[config.mk]
export PLATFORM = ihp-sg13g2
export DESIGN_NAME = psram_controller_flat
export DESIGN_NICKNAME = d
export VERILOG_FILES = /design/src/rtl/psram_pkg.sv /design/src/rtl/psram_controller_if.sv /design/src/rtl/psram_timer.sv /design/src/rtl/psram_controller.sv /design/src/flat_wrapper.sv
export SDC_FILE = /design/constraint.sdc
export NUM_CORES = 1
export LEC_CHECK = 0
export ABC_AREA = 1
export BUFFER_PORTS_ARGS = -buffer_cell sg13g2_buf_2
export CORE_MARGIN = 25
export CORE_UTILIZATION = 29
export CTS_CLUSTER_DIAMETER = 50
export DETAILED_ROUTE_END_ITERATION = 16
export PLACE_DENSITY = 0.57
export SYNTH_ARGS = -nofsm -noshare
export SYNTH_HDL_FRONTEND = slang
export SYNTH_SLANG_ARGS = --single-unit
export TNS_END_PERCENT = 1
[constraint.sdc]
create_clock -name clk -period 2.8 [get_ports clk]
set_input_delay 0.14 -clock clk [delete_from_list [all_inputs] [get_ports clk]]
set_output_delay 0.14 -clock clk [all_outputs]
set_load 0.01 [all_outputs]
[src/rtl/psram_pkg.sv]
// -----------------------------------------------------------------------------
// psram_pkg
// Shared definitions for the asynchronous-mode PSRAM controller:
//   - address / data widths of the PSRAM word interface
//   - default timing constants (in clk cycles)
//   - controller state encoding
//   - small elaboration-time helpers used to size counters
// -----------------------------------------------------------------------------
package psram_pkg;

   localparam int ADDR_W = 23;
   localparam int DATA_W = 16;

   localparam int DEF_RD_CYCLES      = 6;
   localparam int DEF_WR_CYCLES      = 6;
   localparam int DEF_GAP_CYCLES     = 1;
   localparam int DEF_RECOVERY       = 2;
   localparam int DEF_BURST_LEN      = 4;
   localparam int DEF_POWERUP_CYCLES = 7500;

   typedef enum logic [2:0] {
      INIT,
      IDLE,
      RD,
      WR,
      GAP,
      RECOV
   } state_e;

   function automatic int max2(input int a, input int b);
      return (a > b) ? a : b;
   endfunction

   // Bits needed to hold the values 0 .. max_val-1.
   function automatic int cnt_w(input int max_val);
      return (max_val < 2) ? 1 : $clog2(max_val);
   endfunction

endpackage

[src/rtl/psram_controller_if.sv]
// -----------------------------------------------------------------------------
// psram_controller_if
// Request/response bus between the arbiter (master) and the PSRAM
// controller (slave).
//   app_data_out  write data, sampled at the start of each write word
//   app_addr      word address, sampled at acceptance
//   app_wr/app_rd request levels (write wins when both are high)
//   app_ub/app_lb byte-lane enables, active high, sampled at acceptance
//   app_burst     1 = burst request, 0 = single word
//   op_begun      1-cycle pulse: request accepted
//   data_ok       1-cycle pulse per completed word
//   op_finished   1-cycle pulse together with the last data_ok
//   rd_data       last word read
//   ctrl_good     power-up complete
// -----------------------------------------------------------------------------
interface psram_controller_if;
   import psram_pkg::*;

   logic [DATA_W-1:0] app_data_out;
   logic [ADDR_W-1:0] app_addr;
   logic              app_wr;
   logic              app_rd;
   logic              app_ub;
   logic              app_lb;
   logic              app_burst;
   logic              op_begun;
   logic              data_ok;
   logic              op_finished;
   logic [DATA_W-1:0] rd_data;
   logic              ctrl_good;

   modport master (
      output app_data_out, app_addr, app_wr, app_rd, app_ub, app_lb, app_burst,
      input  op_begun, data_ok, op_finished, rd_data, ctrl_good
   );

   modport slave (
      input  app_data_out, app_addr, app_wr, app_rd, app_ub, app_lb, app_burst,
      output op_begun, data_ok, op_finished, rd_data, ctrl_good
   );

endinterface

[src/rtl/psram_timer.sv]
// -----------------------------------------------------------------------------
// psram_timer
// Loadable down-counter that stops at zero. Shared by the power-up wait,
// the per-word access time, the inter-word gap and the recovery time.
//   clk, reset_n  clock, asynchronous active-low reset (count = RESET_VAL)
//   load          load load_val this cycle (takes priority over counting)
//   load_val      value to load
//   count         current count
//   done          count has reached zero
// A load of N-1 therefore yields N clocks before the owning state sees done
// on its final edge.
// -----------------------------------------------------------------------------
module psram_timer #(
   parameter int unsigned     W         = 13,
   parameter logic [W-1:0]    RESET_VAL = '0
) (
   input  logic         clk,
   input  logic         reset_n,
   input  logic         load,
   input  logic [W-1:0] load_val,
   output logic [W-1:0] count,
   output logic         done
);

   logic [W-1:0] count_q;
   logic [W-1:0] count_d;

   always_comb begin
      count_d = count_q;
      if (load) begin
         count_d = load_val;
      end else if (count_q != '0) begin
         count_d = count_q - 1'b1;
      end
   end

   always_ff @(posedge clk or negedge reset_n) begin
      if (!reset_n) begin
         count_q <= RESET_VAL;
      end else begin
         count_q <= count_d;
      end
   end

   assign count = count_q;
   assign done  = (count_q == '0);

endmodule

[src/rtl/psram_controller.sv]
// -----------------------------------------------------------------------------
// psram_controller
// Memory-side responder for the arbiter request bus. Accepts one single-word
// or burst read/write request at a time and sequences asynchronous-mode
// PSRAM pin timing for it.
//   clk, reset_n  clock, asynchronous active-low reset
//   app           request/response bus (slave side)
//   mem_addr      PSRAM word address
//   mem_dq_i      data from the pads
//   mem_dq_o      data to the pads, mem_dq_oe = 1 drives the pads
//   mem_ce_n, mem_oe_n, mem_we_n, mem_ub_n, mem_lb_n   active-low strobes
//   mem_adv_n, mem_clk, mem_cre   tied low (asynchronous mode)
// Every output is a flop, so all outputs fall back to their idle values
// the instant reset_n goes low, even in the middle of an access.
// -----------------------------------------------------------------------------
module psram_controller
   import psram_pkg::*;
#(
   parameter int RD_CYCLES      = DEF_RD_CYCLES,
   parameter int WR_CYCLES      = DEF_WR_CYCLES,
   parameter int GAP_CYCLES     = DEF_GAP_CYCLES,
   parameter int RECOVERY       = DEF_RECOVERY,
   parameter int BURST_LEN      = DEF_BURST_LEN,
   parameter int POWERUP_CYCLES = DEF_POWERUP_CYCLES
) (
   input  logic              clk,
   input  logic              reset_n,
   psram_controller_if.slave app,
   output logic [ADDR_W-1:0] mem_addr,
   input  logic [DATA_W-1:0] mem_dq_i,
   output logic [DATA_W-1:0] mem_dq_o,
   output logic              mem_dq_oe,
   output logic              mem_ce_n,
   output logic              mem_oe_n,
   output logic              mem_we_n,
   output logic              mem_ub_n,
   output logic              mem_lb_n,
   output logic              mem_adv_n,
   output logic              mem_clk,
   output logic              mem_cre
);

   localparam int TMR_MAX = max2(max2(max2(POWERUP_CYCLES, RD_CYCLES),
                                      max2(WR_CYCLES, GAP_CYCLES)), RECOVERY);
   localparam int TW = cnt_w(TMR_MAX);
   localparam int IW = cnt_w(BURST_LEN);

   localparam logic [TW-1:0] T_POWERUP = TW'(POWERUP_CYCLES - 1);
   localparam logic [TW-1:0] T_RD      = TW'(RD_CYCLES - 1);
   localparam logic [TW-1:0] T_WR      = TW'(WR_CYCLES - 1);
   localparam logic [TW-1:0] T_GAP     = TW'(GAP_CYCLES - 1);
   localparam logic [TW-1:0] T_REC     = TW'(RECOVERY - 1);
   localparam logic [IW-1:0] LAST_IDX  = IW'(BURST_LEN - 1);

   state_e            state_q, state_d;
   logic              ctrl_good_q, ctrl_good_d;
   logic              op_begun_q, op_begun_d;
   logic              data_ok_q, data_ok_d;
   logic              op_finished_q, op_finished_d;
   logic [DATA_W-1:0] rd_data_q, rd_data_d;
   logic [ADDR_W-1:0] addr_q, addr_d;
   logic [DATA_W-1:0] dq_o_q, dq_o_d;
   logic              dq_oe_q, dq_oe_d;
   logic              ce_n_q, ce_n_d;
   logic              oe_n_q, oe_n_d;
   logic              we_n_q, we_n_d;
   logic              ub_n_q, ub_n_d;
   logic              lb_n_q, lb_n_d;

   // Request fields captured at acceptance; held for the whole operation.
   logic [ADDR_W-1:0] base_q, base_d;
   logic              ub_req_q, ub_req_d;
   logic              lb_req_q, lb_req_d;
   logic              burst_q, burst_d;
   logic              is_wr_q, is_wr_d;
   logic [IW-1:0]     idx_q, idx_d;

   logic              tmr_load;
   logic [TW-1:0]     tmr_val;
   logic [TW-1:0]     tmr_cnt;
   logic              tmr_done;

   // Word start/end requests raised by the state decode, applied once below.
   logic              start_word;
   logic              start_wr;
   logic [ADDR_W-1:0] start_addr;
   logic              start_ub;
   logic              start_lb;
   logic              end_word;

   psram_timer #(
      .W         (TW),
      .RESET_VAL (T_POWERUP)
   ) u_timer (
      .clk      (clk),
      .reset_n  (reset_n),
      .load     (tmr_load),
      .load_val (tmr_val),
      .count    (tmr_cnt),
      .done     (tmr_done)
   );

   always_comb begin
      state_d       = state_q;
      ctrl_good_d   = ctrl_good_q;
      op_begun_d    = 1'b0;
      data_ok_d     = 1'b0;
      op_finished_d = 1'b0;
      rd_data_d     = rd_data_q;
      addr_d        = addr_q;
      dq_o_d        = dq_o_q;
      dq_oe_d       = dq_oe_q;
      ce_n_d        = ce_n_q;
      oe_n_d        = oe_n_q;
      we_n_d        = we_n_q;
      ub_n_d        = ub_n_q;
      lb_n_d        = lb_n_q;
      base_d        = base_q;
      ub_req_d      = ub_req_q;
      lb_req_d      = lb_req_q;
      burst_d       = burst_q;
      is_wr_d       = is_wr_q;
      idx_d         = idx_q;
      tmr_load      = 1'b0;
      tmr_val       = '0;
      start_word    = 1'b0;
      start_wr      = 1'b0;
      start_addr    = '0;
      start_ub      = 1'b0;
      start_lb      = 1'b0;
      end_word      = 1'b0;

      case (state_q)
         INIT: begin
            // The timer comes out of reset preloaded with the power-up count.
            if (tmr_done) begin
               state_d     = IDLE;
               ctrl_good_d = 1'b1;
            end
         end
         IDLE: begin
            if (app.app_wr || app.app_rd) begin
               base_d     = app.app_addr;
               ub_req_d   = app.app_ub;
               lb_req_d   = app.app_lb;
               burst_d    = app.app_burst;
               is_wr_d    = app.app_wr;
               idx_d      = '0;
               op_begun_d = 1'b1;
               start_word = 1'b1;
               start_wr   = app.app_wr;
               start_addr = app.app_addr;
               start_ub   = app.app_ub;
               start_lb   = app.app_lb;
            end
         end
         RD: begin
            if (tmr_done) begin
               rd_data_d = mem_dq_i;
               end_word  = 1'b1;
            end
         end
         WR: begin
            // Release WE# one clock early so the last cycle of the word is a
            // hold cycle with address and data still driven.
            if (tmr_cnt == TW'(1)) begin
               we_n_d = 1'b1;
            end
            if (tmr_done) begin
               end_word = 1'b1;
            end
         end
         GAP: begin
            if (tmr_done) begin
               start_word = 1'b1;
               start_wr   = is_wr_q;
               start_addr = base_q + ADDR_W'(idx_q);
               start_ub   = ub_req_q;
               start_lb   = lb_req_q;
            end
         end
         RECOV: begin
            // Requests are ignored here so a requester that drops its level
            // one cycle late cannot retrigger the finished operation.
            if (tmr_done) begin
               state_d = IDLE;
            end
         end
         default: begin
            state_d = INIT;
         end
      endcase

      if (start_word) begin
         state_d  = start_wr ? WR : RD;
         addr_d   = start_addr;
         ce_n_d   = 1'b0;
         oe_n_d   = start_wr;
         we_n_d   = ~start_wr;
         ub_n_d   = ~start_ub;
         lb_n_d   = ~start_lb;
         dq_oe_d  = start_wr;
         if (start_wr) begin
            dq_o_d = app.app_data_out;
         end
         tmr_load = 1'b1;
         tmr_val  = start_wr ? T_WR : T_RD;
      end

      if (end_word) begin
         ce_n_d    = 1'b1;
         oe_n_d    = 1'b1;
         we_n_d    = 1'b1;
         ub_n_d    = 1'b1;
         lb_n_d    = 1'b1;
         dq_oe_d   = 1'b0;
         data_ok_d = 1'b1;
         tmr_load  = 1'b1;
         if (burst_q && (idx_q != LAST_IDX)) begin
            state_d = GAP;
            idx_d   = idx_q + 1'b1;
            tmr_val = T_GAP;
         end else begin
            state_d       = RECOV;
            op_finished_d = 1'b1;
            tmr_val       = T_REC;
         end
      end
   end

   always_ff @(posedge clk or negedge reset_n) begin
      if (!reset_n) begin
         state_q       <= INIT;
         ctrl_good_q   <= 1'b0;
         op_begun_q    <= 1'b0;
         data_ok_q     <= 1'b0;
         op_finished_q <= 1'b0;
         rd_data_q     <= '0;
         addr_q        <= '0;
         dq_o_q        <= '0;
         dq_oe_q       <= 1'b0;
         ce_n_q        <= 1'b1;
         oe_n_q        <= 1'b1;
         we_n_q        <= 1'b1;
         ub_n_q        <= 1'b1;
         lb_n_q        <= 1'b1;
         base_q        <= '0;
         ub_req_q      <= 1'b0;
         lb_req_q      <= 1'b0;
         burst_q       <= 1'b0;
         is_wr_q       <= 1'b0;
         idx_q         <= '0;
      end else begin
         state_q       <= state_d;
         ctrl_good_q   <= ctrl_good_d;
         op_begun_q    <= op_begun_d;
         data_ok_q     <= data_ok_d;
         op_finished_q <= op_finished_d;
         rd_data_q     <= rd_data_d;
         addr_q        <= addr_d;
         dq_o_q        <= dq_o_d;
         dq_oe_q       <= dq_oe_d;
         ce_n_q        <= ce_n_d;
         oe_n_q        <= oe_n_d;
         we_n_q        <= we_n_d;
         ub_n_q        <= ub_n_d;
         lb_n_q        <= lb_n_d;
         base_q        <= base_d;
         ub_req_q      <= ub_req_d;
         lb_req_q      <= lb_req_d;
         burst_q       <= burst_d;
         is_wr_q       <= is_wr_d;
         idx_q         <= idx_d;
      end
   end

   assign app.op_begun    = op_begun_q;
   assign app.data_ok     = data_ok_q;
   assign app.op_finished = op_finished_q;
   assign app.rd_data     = rd_data_q;
   assign app.ctrl_good   = ctrl_good_q;

   assign mem_addr  = addr_q;
   assign mem_dq_o  = dq_o_q;
   assign mem_dq_oe = dq_oe_q;
   assign mem_ce_n  = ce_n_q;
   assign mem_oe_n  = oe_n_q;
   assign mem_we_n  = we_n_q;
   assign mem_ub_n  = ub_n_q;
   assign mem_lb_n  = lb_n_q;
   assign mem_adv_n = 1'b0;
   assign mem_clk   = 1'b0;
   assign mem_cre   = 1'b0;

endmodule

[src/flat_wrapper.sv]
// flat-port wrapper written by rule: the top's interface ports become plain ports
module psram_controller_flat import psram_pkg::*;
#(
   parameter int RD_CYCLES      = DEF_RD_CYCLES,
   parameter int WR_CYCLES      = DEF_WR_CYCLES,
   parameter int GAP_CYCLES     = DEF_GAP_CYCLES,
   parameter int RECOVERY       = DEF_RECOVERY,
   parameter int BURST_LEN      = DEF_BURST_LEN,
   parameter int POWERUP_CYCLES = DEF_POWERUP_CYCLES
)
  (clk, reset_n, mem_addr, mem_dq_i, mem_dq_o, mem_dq_oe, mem_ce_n, mem_oe_n, mem_we_n, mem_ub_n, mem_lb_n, mem_adv_n, mem_clk, mem_cre, app_app_data_out, app_app_addr, app_app_wr, app_app_rd, app_app_ub, app_app_lb, app_app_burst, app_op_begun, app_data_ok, app_op_finished, app_rd_data, app_ctrl_good);
  psram_controller_if app_i ();
  input  logic clk;
  input  logic reset_n;
  output logic [ADDR_W-1:0] mem_addr;
  input  logic [DATA_W-1:0] mem_dq_i;
  output logic [DATA_W-1:0] mem_dq_o;
  output logic mem_dq_oe;
  output logic mem_ce_n;
  output logic mem_oe_n;
  output logic mem_we_n;
  output logic mem_ub_n;
  output logic mem_lb_n;
  output logic mem_adv_n;
  output logic mem_clk;
  output logic mem_cre;
  input wire logic [$bits(app_i.app_data_out)-1:0] app_app_data_out;
  input wire logic [$bits(app_i.app_addr)-1:0] app_app_addr;
  input wire logic [$bits(app_i.app_wr)-1:0] app_app_wr;
  input wire logic [$bits(app_i.app_rd)-1:0] app_app_rd;
  input wire logic [$bits(app_i.app_ub)-1:0] app_app_ub;
  input wire logic [$bits(app_i.app_lb)-1:0] app_app_lb;
  input wire logic [$bits(app_i.app_burst)-1:0] app_app_burst;
  output wire logic [$bits(app_i.op_begun)-1:0] app_op_begun;
  output wire logic [$bits(app_i.data_ok)-1:0] app_data_ok;
  output wire logic [$bits(app_i.op_finished)-1:0] app_op_finished;
  output wire logic [$bits(app_i.rd_data)-1:0] app_rd_data;
  output wire logic [$bits(app_i.ctrl_good)-1:0] app_ctrl_good;
  assign app_i.app_data_out = app_app_data_out;
  assign app_i.app_addr = app_app_addr;
  assign app_i.app_wr = app_app_wr;
  assign app_i.app_rd = app_app_rd;
  assign app_i.app_ub = app_app_ub;
  assign app_i.app_lb = app_app_lb;
  assign app_i.app_burst = app_app_burst;
  assign app_op_begun = app_i.op_begun;
  assign app_data_ok = app_i.data_ok;
  assign app_op_finished = app_i.op_finished;
  assign app_rd_data = app_i.rd_data;
  assign app_ctrl_good = app_i.ctrl_good;
  psram_controller #(.RD_CYCLES(RD_CYCLES), .WR_CYCLES(WR_CYCLES), .GAP_CYCLES(GAP_CYCLES), .RECOVERY(RECOVERY), .BURST_LEN(BURST_LEN), .POWERUP_CYCLES(POWERUP_CYCLES)) u_core (.clk(clk), .reset_n(reset_n), .app(app_i), .mem_addr(mem_addr), .mem_dq_i(mem_dq_i), .mem_dq_o(mem_dq_o), .mem_dq_oe(mem_dq_oe), .mem_ce_n(mem_ce_n), .mem_oe_n(mem_oe_n), .mem_we_n(mem_we_n), .mem_ub_n(mem_ub_n), .mem_lb_n(mem_lb_n), .mem_adv_n(mem_adv_n), .mem_clk(mem_clk), .mem_cre(mem_cre));
endmodule
==> impl_metrics.yaml <==
global_routing:
  grt_pass1_vias: 4086
  grt_pass1_wl_um: 28100
  grt_usage_pct: 5.05
  grt_max_degree: 17
  antenna_found_initial: 0
  grt-ovfl-total: 0
routing:
  vias: 3750
  drt_iter0_drc: 135
  viasPerCell: 5.78
  drc: 0
  routedWlPerCell_um: 28.5
  top_layer: "Metal4"
  metal4_length_um: 125
  metal3WireLength_um: 9780
  dr.pass1.iters: 4
  detail-route-antenna-nets: 0
  wl_um: 18500
  wl_metal2_um: 8620
sta:
  whs_ns: 0.0258
  relSlewSlack_pct: 88.0
  setup_viol: 0
  fmax_mhz: 416
  period_minus_slack_ns: 2.41
  skew_ns: 0.00699
  rsz0062_at_grt: "false"
  fin_crit_sh_pct: 86.0
  tightestPinTransition_ns: 0.300
  drv_fanout: 1
  tns_ns: 0
  finalHoldViolCount: 0
  drv_slew: 0
die:
  die_h_um: 223
  nWellTaps: 0
  coreArea_sq_um: 29300
  num_io_pins: 130
  rows: 45
  dieArea_sq_um: 49800
  initial_core_util_pct: 29.6
  dieWidth_um: 223
synthesis:
  yosysWarnings: 1
  syn-cell-area_sq_um: 8690
  synthCells: 480
  synth_seq_cells: 110
  synth_cell_types: 23
  avgSynthCellArea_sq_um: 18.1
  yosysSeqAreaShare_pct: 62.0
power_and_ir_drop:
  swShare_pct: 14.4
  internal-power_mw: 2.91
  power.density_nw_per_um2: 315
  peakVddDrop_mv: 7.30
  power_mw: 3.40
  combinationalPowerShare_pct: 2.8
  p_clk_share_pct: 38.0
  switching_power_uw: 488
  power_leakage_nw: 1230
  pwr-share-seq_pct: 59.2
cts:
  htreeDepth: 4
  clk_pin_slew_worst_paths_ns: 0.03
  cts_setup_buffers: 0
  clock_sinks: 110
  cts.path.max_buffers: 2
  cts_buffers: 17
  cts_tree: "built"
  clock_latency_ns: 0.30
  cts-root-buf: "buf_8"
min_path:
  holdPathStages: 3
  hold_class: "in2reg"
  min-delay-start: "app_app_addr[6]"
final_layout:
  drive_gt1_share_pct: 22.7
  nets: 711
  num-fill-cells: 1832
  area_delta_synth_final_pct: 24.0
  diodes: 0
worst_setup_path:
  critPathLaunch: "u_core.idx_q[0]$_DFF_PN0_"
  startpoint_type: "flip-flop"
  worstSetupEndpointType: "flip-flop"
  worstPathArrival_ns: 2.59
  crit_path_max_fanout: 6
  required_ns: 2.98
  worstSetupPathType: "reg2reg"
  reg2regPathDepth: 12
  regToRegStartpoint: "u_core.idx_q[0]$_DFF_PN0_"
outcome:
  violations: "max-fanout violations"
  status: "finished, violations left"
run:
  cap_viol_max_count: 0
place:
  routabilityCongestion: 0.574
  portBuffers: 126
  hpwl_um: 15000
logic make-up (layout without fill, tap and decap cells):
| kind of cell | after synthesis | in the layout | share of synthesized area [%] |
|---|---|---|---|
| buffers and inverters | 74 | 241 | 5.12 |
| other | 1 | 3 | 0.0835 |
| xor gates and xnor gates | 5 | 5 | 0.835 |
| DFF | 110 | 110 | 62.0 |
| AOI/OAI and AO/OA | 50 | 50 | 5.41 |
| muxes | 35 | 35 | 7.31 |
| and+or+nand+nor | 205 | 205 | 19.2 |
cell usage after synthesis:
library cell    n  area [sq um]
dfrbpq_1      110          5390
nand2_1       104           755
inv_1          55           299
nand3_1        54           490
o21ai_1        38           345
mux2_1         35           635
nor2_1         23           167
buf_1          18           131
nand4_1         6          65.3
a21oi_1         5          45.4
a22oi_1         5          54.2
nor3_1          5          45.4
xnor2_1         5          72.6
nor2b_1         3          27.2
nor3_2          3          49.0
a21o_1          2          25.4
nand2b_1        2          18.1
nor4_1          2          21.8
buf_4           1          14.5
nand2_2         1          10.9
nand3b_1        1          12.7
or2_1           1          9.07
tielo           1          7.26
sequential cells by signal, summed over array words and instances (netlist names), 2 cells and up:
signal	cells
u_core.base_q	23
u_core.mem_addr	23
u_core.app.rd_data	16
u_core.mem_dq_o	16
u_core.u_timer.count	13
u_core.state_q	3
u_core.idx_q	2
through the flow:
step / util, % / setup slack, ns / cell area (sq um) / std cells
final: 36.8 / 0.393 / 10800 / 649
after floorplan: - / 0.899 / 8700 / 482
after CTS: 36.7 / 0.390 / 10800 / 648
after global routing: 36.8 / 0.0802 / 10800 / 649
after global placement: 34.1 / 0.539 / 9980 / 628
after detailed placement: 34.1 / 0.419 / 9980 / 628
critical path: stages (launching register included):
cell	delay, ns
dfrbpq_1	0.20
nand2_2	0.08
o21ai_1	0.25
nand4_1	0.28
nor3_2	0.17
nand4_1	0.31
nor3_2	0.18
nand4_1	0.25
nor3_2	0.23
nand3_1	0.16
nand2_1	0.07
nand3_1	0.07
nand2_1	0.04
layout make-up:
class / count / area (sq um) / share of cell area (%)
Clock buffer: 17 / 749 / 6.95
Clock inverter: 2 / 10.9 / 0.101
Inverter: 55 / 299 / 2.78
Multi-Input combinational cell: 295 / 2850 / 26.4
Sequential cell: 110 / 5390 / 50.0
Tie cell: 3 / 21.8 / 0.202
Timing Repair Buffer: 167 / 1460 / 13.5
power by group through the flow:
stage	logic [mW]	registers, mW	clock network, mW
finish	0.0950	2.01	1.29
global route	0.105	2.01	1.37
CTS	0.0957	2.01	1.32
detailed placement	0.0936	2.03	0
global placement	0.0936	2.03	0
floorplan	0.0130	2.03	0
final timing paths:
path	to	slack, ns
worst max-delay path	u_core.mem_addr[20]$_DFFE_PN0P_	0.39
worst min-delay path	u_core.base_q[6]$_DFFE_PN0P_	0.03
worst max register to register	u_core.mem_addr[20]$_DFFE_PN0P_	0.39
worst min register to register	u_core.app.ctrl_good$_DFFE_PN0P_	0.28
max in group asynchronous	u_core.app.rd_data[1]$_DFFE_PN0P_	1.86
min in group asynchronous	u_core.app.op_finished$_DFF_PN0_	0.07
what timing repair did:
item | 4_1_cts | 5_1_grt
hold buffers | 1 | 1
hold endpoints to repair | 1 | 1
resized for setup | 0 | 0
layout by cell type, fill, tap and decap left out, drive strengths merged, types with 3 or more instances in the layout:
master / instances
buf: 182
a22oi: 5
dfrbpq: 110
mux2: 35
nor2b: 3
nand4: 6
xnor2: 5
nand3: 54
nand2: 105
o21ai: 38
nor2: 23
tielo: 3
inv: 57
a21oi: 5
nor3: 8
metal layers:
layer   GRT usage (%)  vias to the layer above
Metal5              0                        -
Metal4              0                        0
Metal1              -                     1996
Metal3           9.49                       25
Metal2           10.8                     1729
Note: power is estimated with default switching activity, not from simulation.
